==> src/rtl/alu_wb_arbiter_pkg.sv <==
// Shared payload types for the ALU commit/writeback path.
package alu_wb_arbiter_pkg;

  localparam int unsigned ALU_DATA_W = 32;
  localparam int unsigned ALU_PREG_W = 6;

  typedef struct packed {
    logic valid;
  } BaseInfoSt;

  typedef struct packed {
    BaseInfoSt               base_info;
    logic                    we;
    logic [ALU_PREG_W-1:0]   pdest;
    logic [ALU_DATA_W-1:0]   wdata;
  } AluCmtSt;

  typedef struct packed {
    logic                    we;
    logic [ALU_PREG_W-1:0]   pdest;
    logic [ALU_DATA_W-1:0]   wdata;
  } AluWbSt;

  // Strip the handshake info to get the buffered writeback payload.
  function automatic AluWbSt cmt_to_wb(input AluCmtSt c);
    AluWbSt w;
    w.we    = c.we;
    w.pdest = c.pdest;
    w.wdata = c.wdata;
    return w;
  endfunction

endpackage

==> src/rtl/alu_wb_arbiter_wb_fifo.sv <==
// Per-pipe synchronous FIFO holding writeback payloads; flush empties it in one edge.
module wb_fifo
  import alu_wb_arbiter_pkg::*;
#(
  parameter int unsigned DEPTH = 2
) (
  input  logic   clk,
  input  logic   rst_n,
  input  logic   push,
  input  logic   pop,
  input  logic   flush,
  input  AluWbSt din,
  output logic   full,
  output logic   empty,
  output AluWbSt head
);

  localparam int unsigned PTR_W = $clog2(DEPTH);
  localparam int unsigned CNT_W = PTR_W + 1;

  AluWbSt             mem [DEPTH];
  logic [PTR_W-1:0]   wr_ptr;
  logic [PTR_W-1:0]   rd_ptr;
  logic [CNT_W-1:0]   count;

  assign full  = (count == CNT_W'(DEPTH));
  assign empty = (count == '0);
  assign head  = mem[rd_ptr];

  always_ff @(posedge clk) begin
    if (push && !flush) mem[wr_ptr] <= din;
  end

  // Pointers wrap naturally at the power-of-two depth.
  always_ff @(posedge clk or negedge rst_n) begin
    if (!rst_n) begin
      wr_ptr <= '0;
      rd_ptr <= '0;
      count  <= '0;
    end else if (flush) begin
      wr_ptr <= '0;
      rd_ptr <= '0;
      count  <= '0;
    end else begin
      if (push) wr_ptr <= PTR_W'(wr_ptr + 1'b1);
      if (pop)  rd_ptr <= PTR_W'(rd_ptr + 1'b1);
      case ({push, pop})
        2'b10:   count <= CNT_W'(count + 1'b1);
        2'b01:   count <= CNT_W'(count - 1'b1);
        default: count <= count;
      endcase
    end
  end

endmodule

==> src/rtl/alu_wb_arbiter.sv <==
// Buffers ALU pipe results per pipe and round-robin arbitrates one per cycle
// onto the regfile write port and the wakeup broadcast.
module alu_wb_arbiter
  import alu_wb_arbiter_pkg::*;
#(
  parameter int unsigned NUM_PIPES  = 2,
  parameter int unsigned FIFO_DEPTH = 2,
  parameter int unsigned DATA_W     = ALU_DATA_W,
  parameter int unsigned PREG_W     = ALU_PREG_W
) (
  input  logic                  clk,
  input  logic                  a_rst_n,
  input  logic                  flush_i,
  input  AluCmtSt               cmt_i [NUM_PIPES],
  output logic [NUM_PIPES-1:0]  cmt_ready_o,
  output logic                  rf_we_o,
  output logic [PREG_W-1:0]     rf_waddr_o,
  output logic [DATA_W-1:0]     rf_wdata_o,
  output logic                  wakeup_valid_o,
  output logic [PREG_W-1:0]     wakeup_pdest_o
);

  localparam int unsigned PTR_W = (NUM_PIPES > 1) ? $clog2(NUM_PIPES) : 1;

  // Async assert, sync deassert reset.
  logic [1:0] rst_sync;
  logic       rst_n;

  always_ff @(posedge clk or negedge a_rst_n) begin
    if (!a_rst_n) rst_sync <= '0;
    else          rst_sync <= {rst_sync[0], 1'b1};
  end
  assign rst_n = rst_sync[1];

  logic [NUM_PIPES-1:0] push;
  logic [NUM_PIPES-1:0] pop;
  logic [NUM_PIPES-1:0] full;
  logic [NUM_PIPES-1:0] empty;
  AluWbSt               head [NUM_PIPES];
  AluWbSt               win;
  logic                 grant_valid;
  logic [PTR_W-1:0]     grant_idx;
  logic [PTR_W-1:0]     rr_ptr;

  for (genvar i = 0; i < NUM_PIPES; i++) begin : g_pipe
    assign cmt_ready_o[i] = rst_n & ~full[i];
    assign push[i]        = cmt_i[i].base_info.valid & cmt_ready_o[i] & ~flush_i;
    assign pop[i]         = grant_valid & (grant_idx == PTR_W'(i));

    wb_fifo #(
      .DEPTH (FIFO_DEPTH)
    ) u_fifo (
      .clk   (clk),
      .rst_n (rst_n),
      .push  (push[i]),
      .pop   (pop[i]),
      .flush (flush_i),
      .din   (cmt_to_wb(cmt_i[i])),
      .full  (full[i]),
      .empty (empty[i]),
      .head  (head[i])
    );
  end

  // First non-empty pipe at or after rr_ptr, with wrap.
  always_comb begin
    grant_valid = 1'b0;
    grant_idx   = '0;
    for (int unsigned off = 0; off < NUM_PIPES; off++) begin
      int unsigned idx;
      idx = (32'(rr_ptr) + off) % NUM_PIPES;
      if (!grant_valid && !empty[PTR_W'(idx)]) begin
        grant_valid = 1'b1;
        grant_idx   = PTR_W'(idx);
      end
    end
  end

  assign win = head[grant_idx];

  always_ff @(posedge clk or negedge rst_n) begin
    if (!rst_n) begin
      rf_we_o        <= 1'b0;
      rf_waddr_o     <= '0;
      rf_wdata_o     <= '0;
      wakeup_valid_o <= 1'b0;
      wakeup_pdest_o <= '0;
      rr_ptr         <= '0;
    end else if (flush_i) begin
      rf_we_o        <= 1'b0;
      wakeup_valid_o <= 1'b0;
    end else begin
      rf_we_o        <= grant_valid & win.we;
      wakeup_valid_o <= grant_valid & win.we;
      if (grant_valid) begin
        rf_waddr_o     <= win.pdest;
        rf_wdata_o     <= win.wdata;
        wakeup_pdest_o <= win.pdest;
        rr_ptr         <= (grant_idx == PTR_W'(NUM_PIPES - 1)) ? '0
                                                               : PTR_W'(grant_idx + 1'b1);
      end
    end
  end

endmodule

==> config.mk <==
export PLATFORM = asap7
export DESIGN_NAME = alu_wb_arbiter
export DESIGN_NICKNAME = d
export VERILOG_FILES = /design/src/rtl/alu_wb_arbiter_pkg.sv /design/src/rtl/alu_wb_arbiter_wb_fifo.sv /design/src/rtl/alu_wb_arbiter.sv
export SDC_FILE = /design/constraint.sdc
export NUM_CORES = 1
export LEC_CHECK = 0
export BUFFER_PORTS_ARGS = -buffer_cell BUFx2_ASAP7_75t_R
export CAP_MARGIN = 20
export CORE_MARGIN = 1.5
export CORE_UTILIZATION = 53
export CORNER = TC
export DETAILED_ROUTE_END_ITERATION = 7
export PLACE_DENSITY_LB_ADDON = 0.2
export SYNTH_ARGS = -nofsm -noshare
export SYNTH_HDL_FRONTEND = slang
export SYNTH_HIERARCHICAL = 1
export SYNTH_MINIMUM_KEEP_SIZE = 0
export SYNTH_SLANG_ARGS = --single-unit
==> constraint.sdc <==
# times in ps, capacitances in fF
create_clock -name clk -period 288 [get_ports clk]
set_input_delay 14.4 -clock clk [delete_from_list [all_inputs] [get_ports clk]]
set_output_delay 14.4 -clock clk [all_outputs]
set_load 5 [all_outputs]
=== Word-level counts from Yosys, hierarchy flattened ===
Memories as Yosys holds them, arrays and structs flattened.
Cells that the tools add are included.

* Word-level logic and storage cells: 89
* Memories kept: 2
* Flip-flop bits (word level): 50
* Memory bits (writable): 156

{| class="wikitable"
|+ Memories
! name !! words !! bits a word !! rd ports !! clocked after Yosys merged registers in !! wr ports !! RTL line !! source
|-
| g_pipe[0].u_fifo.mem || 2 || 39 || 1 || 0 || 1 || alu_wb_arbiter_wb_fifo.sv:21 || <nowiki>AluWbSt mem [DEPTH];</nowiki>
|-
| g_pipe[1].u_fifo.mem || 2 || 39 || 1 || 0 || 1 || alu_wb_arbiter_wb_fifo.sv:21 ||
|}

* Reduce and logical (&&, ||, !) cells: 14
* Eq/ne operators: 6
* Muxes and demuxes: 29
* $add $sub $neg: 10
* Bitwise operators: 14
* $lt $le $gt $ge: 3

{| class="wikitable"
|+ Operators with widths
! operator !! count
|-
| $mux 39 || 3
|-
| $mux 1 || 22
|-
| $and 1x1->1 || 9
|-
| $eq 2x2->1 const B || 4
|-
| $pmux 2 s2 || 2
|-
| $reduce_bool 2->1 || 4
|-
| $add 1x1->1 const B || 6
|-
| $reduce_bool 3->1 || 2
|-
| $add 2x1->2 const B || 2
|-
| $eq 2x1->1 const B || 2
|-
| $logic_not 2->1 || 2
|-
| $lt 1x2->1 const B || 2
|-
| $mux 2 || 2
|-
| $not 1->1 || 4
|-
| $sub 2x1->2 const B || 2
|-
| $logic_and 1x1->1 || 3
|-
| $ge 2x2->1 const B || 1
|-
| $logic_not 1->1 || 2
|-
| $not 1->2 || 1
|-
| $reduce_and 2->1 || 1
|}

=== Longest topological paths before layout ===
Gate-level depths: netlist (run 1).

* Depth after elaboration: 12
* Depth in mapped cells: 9

=== By module ===
The synthesis (run 1) kept the hierarchy.

{| class="wikitable"
|+ Modules (own cells, without submodules)
! module !! cells an instance !! instances !! area an instance (sq um)
|-
| wb_fifo || 404 || 2 || 53.057
|-
| alu_wb_arbiter || 238 || 1 || 36.537
|}

=== Worst setup path after synthesis (run 1) ===
Ideal clock, no wire load.

* Path type: flip-flop to flip-flop
* Start: reg g_pipe[0].u_fifo.count[0]
* End: mem g_pipe[0].u_fifo/mem[0][0] (netlist name)
* Arrival time: 288.2 ps
* Cell stages (with the launch flop): 9
* Setup time: 17.0 ps
* Buffers on the path: 3
* Slack: -17.2 ps
* Cell sequence: DFFASRHQNx1 -> AND2x2 -> NOR2x1 -> AND3x1 -> AND3x1 -> BUFx6f -> BUFx12f -> BUFx6f -> AO21x2

* Longest elaborated chain between the ends: 8

{| class="wikitable"
|+ Ends and longest elaborated chain
! element !! RTL line !! source
|-
| start: declaration || alu_wb_arbiter_wb_fifo.sv:24 || <nowiki>logic [CNT_W-1:0] count;</nowiki>
|-
| start signal: assignment || alu_wb_arbiter_wb_fifo.sv:48 || <nowiki>2'b10: count <= CNT_W'(count + 1'b1);</nowiki>
|-
| start signal: assignment || alu_wb_arbiter_wb_fifo.sv:49 || <nowiki>2'b01: count <= CNT_W'(count - 1'b1);</nowiki>
|-
| start signal: assignment || alu_wb_arbiter_wb_fifo.sv:50 || <nowiki>default: count <= count;</nowiki>
|-
| $eq 2x2->1 || alu_wb_arbiter_wb_fifo.sv:26 || <nowiki>assign full = (count == CNT_W'(DEPTH));</nowiki>
|-
| via full[0] || alu_wb_arbiter.sv:37 || <nowiki>logic [NUM_PIPES-1:0] full;</nowiki>
|-
| $not 1->1 || alu_wb_arbiter.sv:46 || <nowiki>assign cmt_ready_o[i] = rst_n & ~full[i];</nowiki>
|-
| $and 1x1->1 || alu_wb_arbiter.sv:46 ||
|-
| via cmt_ready_o[0] || alu_wb_arbiter.sv:15 || <nowiki>output logic [NUM_PIPES-1:0] cmt_ready_o,</nowiki>
|-
| $and 1x1->1 (2 in series) || alu_wb_arbiter.sv:47 || <nowiki>assign push[i] = cmt_i[i].base_info.valid & cmt_ready_o[i] & ~flush_i;</nowiki>
|-
| via push[0] || alu_wb_arbiter.sv:35 || <nowiki>logic [NUM_PIPES-1:0] push;</nowiki>
|-
| $logic_and 1x1->1 || alu_wb_arbiter_wb_fifo.sv:31 || <nowiki>if (push && !flush) mem[wr_ptr] <= din;</nowiki>
|-
| $mux 1 || alu_wb_arbiter_wb_fifo.sv:31 ||
|-
| $mux 1 (not written as such) || alu_wb_arbiter_wb_fifo.sv:31 ||
|-
| end: declaration || alu_wb_arbiter_wb_fifo.sv:21 ||
|}

The timed path passes the listed nets, and every way through them passes these cells.

=== Worst setup path in the final report (run 1) ===
* Start: reg g_pipe[0].u_fifo.count[1]
* End: mem g_pipe[0].u_fifo/mem[0][8] (netlist name)

* Longest elaborated chain between the ends: 8

{| class="wikitable"
|+ Ends and longest elaborated chain
! element !! RTL line
|-
| $eq 2x2->1 || alu_wb_arbiter_wb_fifo.sv:26
|-
| via full[0] || alu_wb_arbiter.sv:37
|-
| $not 1->1 || alu_wb_arbiter.sv:46
|-
| $and 1x1->1 || alu_wb_arbiter.sv:46
|-
| $and 1x1->1 (2 in series) || alu_wb_arbiter.sv:47
|-
| via push[0] || alu_wb_arbiter.sv:35
|-
| $logic_and 1x1->1 || alu_wb_arbiter_wb_fifo.sv:31
|-
| $mux 1 || alu_wb_arbiter_wb_fifo.sv:31
|-
| $mux 1 (not written as such) || alu_wb_arbiter_wb_fifo.sv:31
|}

The timed path passes the listed nets, and every way through them passes these cells.

==> impl_metrics.json, run 1 <==
{
  "outcome": "complete, no violations",
  "syn_inst": 1046,
  "leakage_nw": 149,
  "final_common_cell": "BUFx2",
  "overflow": 0,
  "io_buffers": 130,
  "wire_per_inst_um": 1.73,
  "setup-violations-final": 0,
  "slew_headroom_pct": 57.2,
  "hold_path.class": "in -> reg",
  "syn_area_per_cell_um2": 0.136,
  "fin_tns_setup_ps": 0,
  "path_cells": "INVx1 -> AND2x2 -> NOR2x2 -> AND3x4 -> AND3x1 -> BUFx6f -> BUFx6f -> NOR2x1 -> AO21x2",
  "clkTransAtPathRegs_ps": 15,
  "die_w_um": 19.4,
  "power_mw": 4.42,
  "cts_root_buf": "BUFx4",
  "drc": 0,
  "crit_buf_inv": 3,
  "num-fill-cells": 1344,
  "grt_start_max_net_pins": 80,
  "slowest_delay_ps": 62,
  "fp.coreArea_um2": 265,
  "route.vias.total": 10200,
  "start_util_pct": 53.8,
  "antennaDiodeCount": 0,
  "synth_top_area_cell": "DFFHQNx1",
  "crit_path_top_delay_cell": "DFFASRHQNx1",
  "fin_crit_sh_pct": 98.2,
  "avgViaCountPerCell": 6.08,
  "crit_top_cell": "BUFx6f",
  "cap_violations": 0,
  "cp_max_fo": 14,
  "cp.arrival_ps": 370,
  "min_period_ps": 283,
  "fin_ws_ps": 5.06,
  "place_congestion": 0.522,
  "tritoncts": "done",
  "start_kind": "flip-flop",
  "synthesis.area_um2": 143,
  "grt_pass1_vias": 9597,
  "drt_wl_total_um": 2920,
  "wl_m4_um": 211,
  "vdd_drop_max_v": 0.0131,
  "drive_gt1_share_pct": 48.1,
  "cts_buffers": 25,
  "area_growth_pct": 29.0,
  "die-area_um2": 377,
  "r2r_setup_slack_ps": 5,
  "slew_violations": 0,
  "holdWs_ps": 7.41,
  "max_freq_ghz": 3.53,
  "ys_warn_count": 34,
  "htreeDepth": 1,
  "grt_usage_pct": 8.85,
  "synth.top_cell.area_share_pct": 31.9,
  "hpwl_um": 1920,
  "grt_pass1_wl_um": 4540,
  "final_cell_mix": "BUFx2, DFFHQNx1, NOR2x1",
  "ios": 131,
  "cts.sinks": 206,
  "path_delay_family": "simple AND/OR/NAND/NOR gates",
  "drtIter0Drc": 231,
  "die_y_um": 19.4,
  "skew_ps": 9.30,
  "critical_path_required_ps": 375,
  "worst_pin_slew_ps": 137,
  "worstSetupPathType": "reg -> reg",
  "clockBufferDepth": 3,
  "final_core_util_pct": 69.4,
  "ys_ff_latch": 206,
  "dr_wl_m3_um": 1520,
  "cp-end-kind": "flip-flop",
  "synth_cell_types": 28,
  "place_ws_ps": 14.8,
  "synth_area_leaders": "DFFHQNx1, DFFASRHQNx1, NOR2x1",
  "nNetsFinal": 1634,
  "drt-m2-wl_um": 1080,
  "top_layer": "M5",
  "hold_violations": 0,
  "antenna_left": 0,
  "dr.pass1.iters": 4,
  "placementRows": 60,
  "rsz0062_at_grt": "true",
  "synth-seq-area-share_pct": 45.2,
  "worstSkewPairLatency_ps": 98,
  "power_density_nw_per_um2": 24000
}
final cells by class:
class	instances	area (µm²)	area share, %
clock buffers	41	5.50	2.99
clock inverters	1	0.0729	0.0396
inverters	130	5.82	3.16
multi-input cells	629	62.5	34.0
repair buffers	508	40.0	21.7
flip-flops and latches	206	64.4	35.0
tie cells	51	2.23	1.21
well taps	120	3.50	1.90
final timing paths:
path / endpoint / from / cells after the start
max: g_pipe[0].u_fifo/mem[0][8]$_DFFE_PP_ / g_pipe[0].u_fifo/count[1]$_DFFE_PN0P_ / 9
min: g_pipe[1].u_fifo/mem[0][34]$_DFFE_PP_ / cmt_i[34] / 6
max reg2reg: g_pipe[0].u_fifo/mem[0][8]$_DFFE_PP_ / g_pipe[0].u_fifo/count[1]$_DFFE_PN0P_ / 9
min reg2reg: rst_sync[1]$_DFF_PN0_ / rst_sync[0]$_DFF_PN0_ / 1
max in group asynchronous: rf_wdata_o[16]$_DFFE_PN0P_ / rst_sync[1]$_DFF_PN0_ / 2
min in group asynchronous: rst_sync[1]$_DFF_PN0_ / a_rst_n / 8
worst register-to-register path: stages (launching register included):
cell         delay, ps
DFFASRHQNx1         62
INVx1               16
AND2x2              25
NOR2x2              11
AND3x4              30
AND3x1              28
BUFx6f              25
BUFx6f              32
NOR2x1              15
AO21x2              28
stage by stage:
step                      area [µm²]  std cells
final                            184       1686
after CTS                        179       1624
after global routing             184       1686
after floorplan                  145       1094
after detailed placement         154       1311
after global placement           154       1311
per-layer routing:
metal / vias to the layer above / track usage (%)
M7: - / 0
M6: 0 / 0
M5: 0 / 2.46
M4: 85 / 2.31
M3: 395 / 19.2
M2: 5500 / 18.9
M1: 4269 / -
cells by family (layout without fill, tap and decap cells):
logic type / count (synthesis) / count (layout) / share of synthesized area [%]
other: 3 / 51 / 0.0920
AOI/OAI and AO/OA: 317 / 317 / 23.4
xor gates and xnor gates: 8 / 8 / 0.899
and+or+nand+nor: 304 / 304 / 19.2
DFF: 206 / 206 / 45.2
buffers and inverters: 208 / 680 / 11.2
cells in the mapped netlist (all sizes together):
cell,number
AND4,2
DFFASRHQN,50
XNOR2,6
DFFHQN,156
INV,130
AND2,13
AOI22,38
OR3,3
AND3,6
TIEHI,3
NAND2,120
BUF,78
OAI21,1
XOR2,2
AOI21,39
NAND3,2
AO21,160
NOR2,158
OA21,79
flip-flops by register name, summed over array words and instances, names as in the netlist:
register and count:
rst_sync 2, rr_ptr 1, rf_we_o 1, g_pipe.u_fifo/wr_ptr 2, rf_wdata_o 32, g_pipe.u_fifo/rd_ptr 2, g_pipe.u_fifo/count 4, rf_waddr_o 6
g_pipe.u_fifo/mem 156
report_power, final:
group	switching, mW	internal (mW)	total, mW
clock network	0.288	0.345	0.633
registers	0.276	1.46	1.73
logic	1.05	1.01	2.06
total	1.61	2.81	4.42
what timing repair did:
item                       CTS  global route
setup buffers                0             1
hold buffers               271            60
gates resized for setup      0            10
setup endpoints to repair    0            37
hold endpoints to repair   180            76
Note: power is estimated with default switching activity, not from simulation.
==> run 2: changes to the inputs <==
--- a/config.mk
+++ b/config.mk
@@ -12,6 +12,7 @@
 export CORNER = TC
 export DETAILED_ROUTE_END_ITERATION = 7
 export PLACE_DENSITY_LB_ADDON = 0.2
+export REMOVE_ABC_BUFFERS = 1
 export SYNTH_ARGS = -nofsm -noshare
 export SYNTH_HDL_FRONTEND = slang
 export SYNTH_HIERARCHICAL = 1
==> run 2 against run 1 <==
Effect of this change:
- the run now ends with setup timing unresolved
- critical path type unchanged
- clock skew decreased by 1.9 ps
- largest cell class unchanged
- combinational power hardly changed
- die area stayed put
- clock power rose by 10%
- highest routed layer unchanged
- sequential power about the same
- largest power group unchanged
- fmax is 4.1% lower
==> impl_metrics.json, run 2 (synthesis results as in run 1) <==
{
  "cts_buffers": 25,
  "worst_pin_slew_ps": 106,
  "hold_path.class": "in -> reg",
  "fp.coreArea_um2": 265,
  "placementRows": 60,
  "power.share.clock_pct": 15.5,
  "grt_start_max_net_pins": 47,
  "drt-m2-wl_um": 1110,
  "die_w_um": 19.4,
  "r2r_setup_slack_ps": -7,
  "swShare_pct": 35.9,
  "p_switching_mw": 1.61,
  "critical_path_required_ps": 368,
  "vdd_drop_max_v": 0.0121,
  "dr_wl_m3_um": 1390,
  "worstHoldEndpoint": "g_pipe[1].u_fifo/mem[0][22]$_DFFE_PP_",
  "clkTransAtPathRegs_ps": 16,
  "final_cell_count_no_fill": 1664,
  "largest_reg_flops": 156,
  "drt_wl_total_um": 2830,
  "holdWs_ps": 8.29,
  "min_period_ps": 295,
  "grt_pass1_wl_um": 4410,
  "timing.rr.end": "g_pipe[1].u_fifo/mem[1][31]$_DFFE_PP_",
  "place_congestion": 0.528,
  "violations": "setup timing",
  "skew_ps": 7.42,
  "nNetsFinal": 1609,
  "cts_root_buf": "BUFx4",
  "clockBufferDepth": 3,
  "rsz0062_at_grt": "true",
  "p_int_mw": 2.87,
  "die-area_um2": 377,
  "grt_usage_pct": 8.48,
  "final_common_cell": "BUFx2",
  "p_comb_share_pct": 45.5,
  "leakage_nw": 148,
  "place_ws_ps": -3.97,
  "slew_headroom_pct": 66.8,
  "cp.arrival_ps": 375,
  "dr.pass1.iters": 4,
  "io_buffers": 130,
  "register_area_um2": 64.4,
  "slew_violations": 0,
  "dp.cells": 1291,
  "power_density_nw_per_um2": 24300,
  "route.vias.total": 10300,
  "start_kind": "flip-flop",
  "hold_violations": 0,
  "worstSetupPathType": "reg -> reg",
  "setup-violations-final": 8,
  "hpwl_um": 1720,
  "area_growth_pct": 29.3,
  "r2r-start": "g_pipe[1].u_fifo/count[1]$_DFFE_PN0P_",
  "drive_gt1_share_pct": 49.1,
  "final_core_util_pct": 69.6,
  "drc": 0,
  "multi_input_area_um2": 64.3,
  "grt_pass1_vias": 9499,
  "tritoncts": "done",
  "max_freq_ghz": 3.39,
  "die_y_um": 19.4,
  "cp_max_fo": 32,
  "place_area_um2": 151,
  "wl_m4_um": 228,
  "worstSkewPairLatency_ps": 96,
  "antennaDiodeCount": 0,
  "top_register": "g_pipe.u_fifo/mem",
  "r2r_cells": 8,
  "cp-end-kind": "flip-flop",
  "min_path_cells": 6,
  "final_cell_mix": "BUFx2, DFFHQNx1, NOR2x1",
  "avgViaCountPerCell": 6.17,
  "wire_per_inst_um": 1.70,
  "num-fill-cells": 1297,
  "power_frac_seq_pct": 39.0,
  "cap_violations": 0,
  "antenna_left": 0,
  "outcome": "finished, violations left",
  "min-delay-start": "cmt_i[22]",
  "ios": 131,
  "reg_top3": "g_pipe.u_fifo/mem x156, rf_wdata_o x32, rf_waddr_o x6",
  "stdcell_area_um2": 184,
  "cts.sinks": 206,
  "htreeDepth": 1,
  "fin_crit_sh_pct": 102,
  "fin_ws_ps": -7.17,
  "drtIter0Drc": 197,
  "start_util_pct": 53.8,
  "overflow": 0
}
==> run 2: area by class of cell <==
| type | count | area share (%) |
|---|---|---|
| Tap cell | 120 | 1.90 |
| Clock buffer | 43 | 3.34 |
| Multi-Input combinational cell | 629 | 34.9 |
| Inverter | 130 | 3.16 |
| Clock inverter | 2 | 0.0791 |
| Timing Repair Buffer | 483 | 20.5 |
| Sequential cell | 206 | 35.0 |
| Tie cell | 51 | 1.21 |
==> run 2: through the flow <==
step                      power, mW  TNS (ps)
after floorplan                3.44    -51469
after global placement         3.68         0
after detailed placement       3.70     -43.8
after CTS                      4.44         0
after global routing           4.64      -108
final                          4.48     -28.0
==> run 2: power by group through the flow <==
stage	clock [mW]	combinational [mW]	sequential (mW)
6_report	0.696	2.04	1.75
5_1_grt	0.728	2.14	1.77
4_1_cts	0.701	2.01	1.73
3_5_place_dp	0	1.94	1.76
3_3_place_gp	0	1.93	1.76
2_1_floorplan	0	1.64	1.80
==> run 2: timing repair <==
action,4_1_cts,5_1_grt
gates resized for setup,5,53
endpoints found under the setup margin,36,130
pin swaps,0,1
setup buffers,0,0
gates cloned,0,3
hold endpoints to repair,173,60
hold buffers,268,57
==> run 2: worst max path at each step <==
stage,startpoint,endpoint,slack [ps],cells after the start
2_1_floorplan,g_pipe[0].u_fifo/count[0]$_DFFE_PN0P_,rf_waddr_o[0]$_DFFE_PN0P_,-316,4
3_3_place_gp,g_pipe[0].u_fifo/count[1]$_DFFE_PN0P_,g_pipe[0].u_fifo/mem[1][18]$_DFFE_PP_,2,7
3_5_place_dp,g_pipe[0].u_fifo/count[1]$_DFFE_PN0P_,g_pipe[0].u_fifo/mem[1][24]$_DFFE_PP_,-4,7
4_1_cts,g_pipe[1].u_fifo/count[1]$_DFFE_PN0P_,g_pipe[1].u_fifo/mem[0][18]$_DFFE_PP_,0.6,8
5_1_grt,g_pipe[1].u_fifo/count[1]$_DFFE_PN0P_,g_pipe[1].u_fifo/mem[1][31]$_DFFE_PP_,-11,8
6_report,g_pipe[1].u_fifo/count[1]$_DFFE_PN0P_,g_pipe[1].u_fifo/mem[1][31]$_DFFE_PP_,-7,8
==> run 2: worst max-delay path, stage by stage (launching register included) <==
cell	delay (ps)
DFFASRHQNx1	63
INVx1	17
AND2x2	22
NOR2x1	13
AND3x4	37
AND3x4	34
BUFx12f	23
NOR2x2	19
AO21x2	20
==> run 2: per-layer routing <==
metal  vias up  track usage [%]  share of wire [%]
M2        5485             19.5                 39
M5           0             2.12                3.7
M6           0                0                  0
M1        4222                -                  -
M4         107             2.18                8.1
M7           -                0                  0
M3         452             17.4                 49
==> run 3: changes to the inputs <==
--- a/config.mk
+++ b/config.mk
@@ -11,6 +11,7 @@
 export CORE_UTILIZATION = 53
 export CORNER = TC
 export DETAILED_ROUTE_END_ITERATION = 7
+export HOLD_SLACK_MARGIN = 10.0
 export PLACE_DENSITY_LB_ADDON = 0.2
 export REMOVE_ABC_BUFFERS = 1
 export SYNTH_ARGS = -nofsm -noshare
==> run 3 against run 2 <==
Effect of this change:
- the run still ends with setup timing unresolved
- critical path depth unchanged
- design area up 2.5%
- combinational power about the same
- worst hold slack better by 6.4 ps
- global-route usage about the same
- power up 0.22%
- sequential power about the same
- fmax up 1.2%
- core utilization up 1.7 points
- largest cell class unchanged
- count of clock-buffer cells in the layout unchanged
- highest routed layer unchanged
- worst setup slack better by 3.6 ps
- register-to-register slack better by 4 ps
==> impl_metrics.json, run 3 (synthesis results as in run 1) <==
{
  "fin_crit_sh_pct": 101,
  "min_period_ps": 292,
  "place_ws_ps": -3.97,
  "start_util_pct": 53.8,
  "grt_usage_pct": 8.52,
  "die-area_um2": 377,
  "final_common_cell": "BUFx2",
  "cts_root_buf": "BUFx4",
  "die_y_um": 19.4,
  "drtIter0Drc": 246,
  "worstSkewPairLatency_ps": 95,
  "largest_reg_flops": 156,
  "fin_ws_ps": -3.61,
  "hold_violations": 0,
  "tritoncts": "done",
  "antenna_left": 0,
  "htreeDepth": 1,
  "worstSetupPathType": "reg -> reg",
  "dr_wl_m3_um": 1520,
  "drive_gt1_share_pct": 50.7,
  "grt_start_max_net_pins": 47,
  "r2r_cells": 8,
  "cap_violations": 0,
  "slew_headroom_pct": 66.0,
  "cts_buffers": 25,
  "rsz0062_at_grt": "true",
  "grt_pass1_vias": 9500,
  "vdd_drop_max_v": 0.0127,
  "final_core_util_pct": 71.3,
  "nNetsFinal": 1689,
  "hold_path.class": "in -> reg",
  "area_growth_pct": 32.5,
  "antennaDiodeCount": 0,
  "outcome": "finished, violations left",
  "placementRows": 60,
  "overflow": 0,
  "min_path_cells": 6,
  "final_cell_mix": "BUFx2, DFFHQNx1, NOR2x1",
  "cp.arrival_ps": 372,
  "skew_ps": 7.28,
  "ios": 131,
  "drt_wl_total_um": 2980,
  "drc": 0,
  "cts_setup_buffers": 0,
  "final_cell_count_no_fill": 1744,
  "place_congestion": 0.528,
  "max_freq_ghz": 3.43,
  "fp.coreArea_um2": 265,
  "slew_violations": 0,
  "worst_pin_slew_ps": 109,
  "drt-m2-wl_um": 1120,
  "wire_per_inst_um": 1.71,
  "hpwl_um": 1720,
  "dr.pass1.iters": 4,
  "start_kind": "flip-flop",
  "critical_path_required_ps": 368,
  "grt_pass1_wl_um": 4420,
  "io_buffers": 130,
  "cts.sinks": 206,
  "reg_top3": "g_pipe.u_fifo/mem x156, rf_wdata_o x32, rf_waddr_o x6",
  "clkTransAtPathRegs_ps": 16,
  "violations": "setup timing",
  "cp-end-kind": "flip-flop",
  "clockBufferDepth": 3,
  "power_density_nw_per_um2": 23800,
  "setup-violations-final": 12,
  "leakage_nw": 152,
  "top_register": "g_pipe.u_fifo/mem",
  "route.vias.total": 10700,
  "cp_max_fo": 32,
  "wl_m4_um": 243,
  "dp.cells": 1291,
  "avgViaCountPerCell": 6.12,
  "power_mw": 4.49,
  "die_w_um": 19.4
}
## run 3: path summary, 6_finish.rpt
kind / slack, ps / to / from
hold reg to reg: 47 / rst_sync[1]$_DFF_PN0_ / rst_sync[0]$_DFF_PN0_
hold / removal: 15 / g_pipe[1].u_fifo/count[0]$_DFFE_PN0P_ / flush_i
setup reg to reg: -4 / g_pipe[1].u_fifo/mem[1][31]$_DFFE_PP_ / g_pipe[1].u_fifo/count[1]$_DFFE_PN0P_
setup / recovery: -4 / g_pipe[1].u_fifo/mem[1][31]$_DFFE_PP_ / g_pipe[1].u_fifo/count[1]$_DFFE_PN0P_
max in group asynchronous: 108 / rf_wdata_o[2]$_DFFE_PN0P_ / rst_sync[1]$_DFF_PN0_
min in group asynchronous: 16 / rst_sync[1]$_DFF_PN0_ / a_rst_n
## run 3: worst max-delay path, cell delays in order, from the launching register on
cell and delay (ps):
DFFASRHQNx1 63, INVx1 17, AND2x2 22, NOR2x1 14
AND3x4 37, AND3x4 34, BUFx12f 23, NOR2x2 18
AO21x2 20
## run 3: timing repair
| item | 4_1_cts | 5_1_grt |
|---|---|---|
| hold endpoints to repair | 206 | 127 |
| resized for setup | 5 | 34 |
| hold buffers | 268 | 137 |
| cloned | 0 | 3 |
| endpoints found under the setup margin | 36 | 130 |
## run 3: routing by layer
| layer | GRT usage (%) | part of all wire, % |
|---|---|---|
| M2 | 19.7 | 38 |
| M6 | 0 | 0 |
| M3 | 17.4 | 51 |
| M4 | 2.15 | 8.2 |
| M7 | 0 | 0 |
| M5 | 2.16 | 3.2 |
## run 3: report_power, final
group	internal (mW)	switching (mW)	total, mW
clock network	0.395	0.302	0.697
logic	1.03	1.03	2.06
registers	1.46	0.285	1.74
## run 3: layout make-up
type	count	area, µm²
Clock inverter	2	0.146
Tap cell	120	3.50
Inverter	130	5.82
Sequential cell	206	64.4
Timing Repair Buffer	563	43.6
Multi-Input combinational cell	629	63.1
Clock buffer	43	6.17
Tie cell	51	2.23
Fill cell	1280	76.1
## run 3: metrics by stage
step	TNS, ps	hold slack (ps)	area, µm²
finish	-24.3	14.7	189
global route	-248	10.9	189
CTS	0	-57.3	177
detailed placement	-43.8	6.92	151
global placement	0	6.84	151
floorplan	-51469	-6.76	135
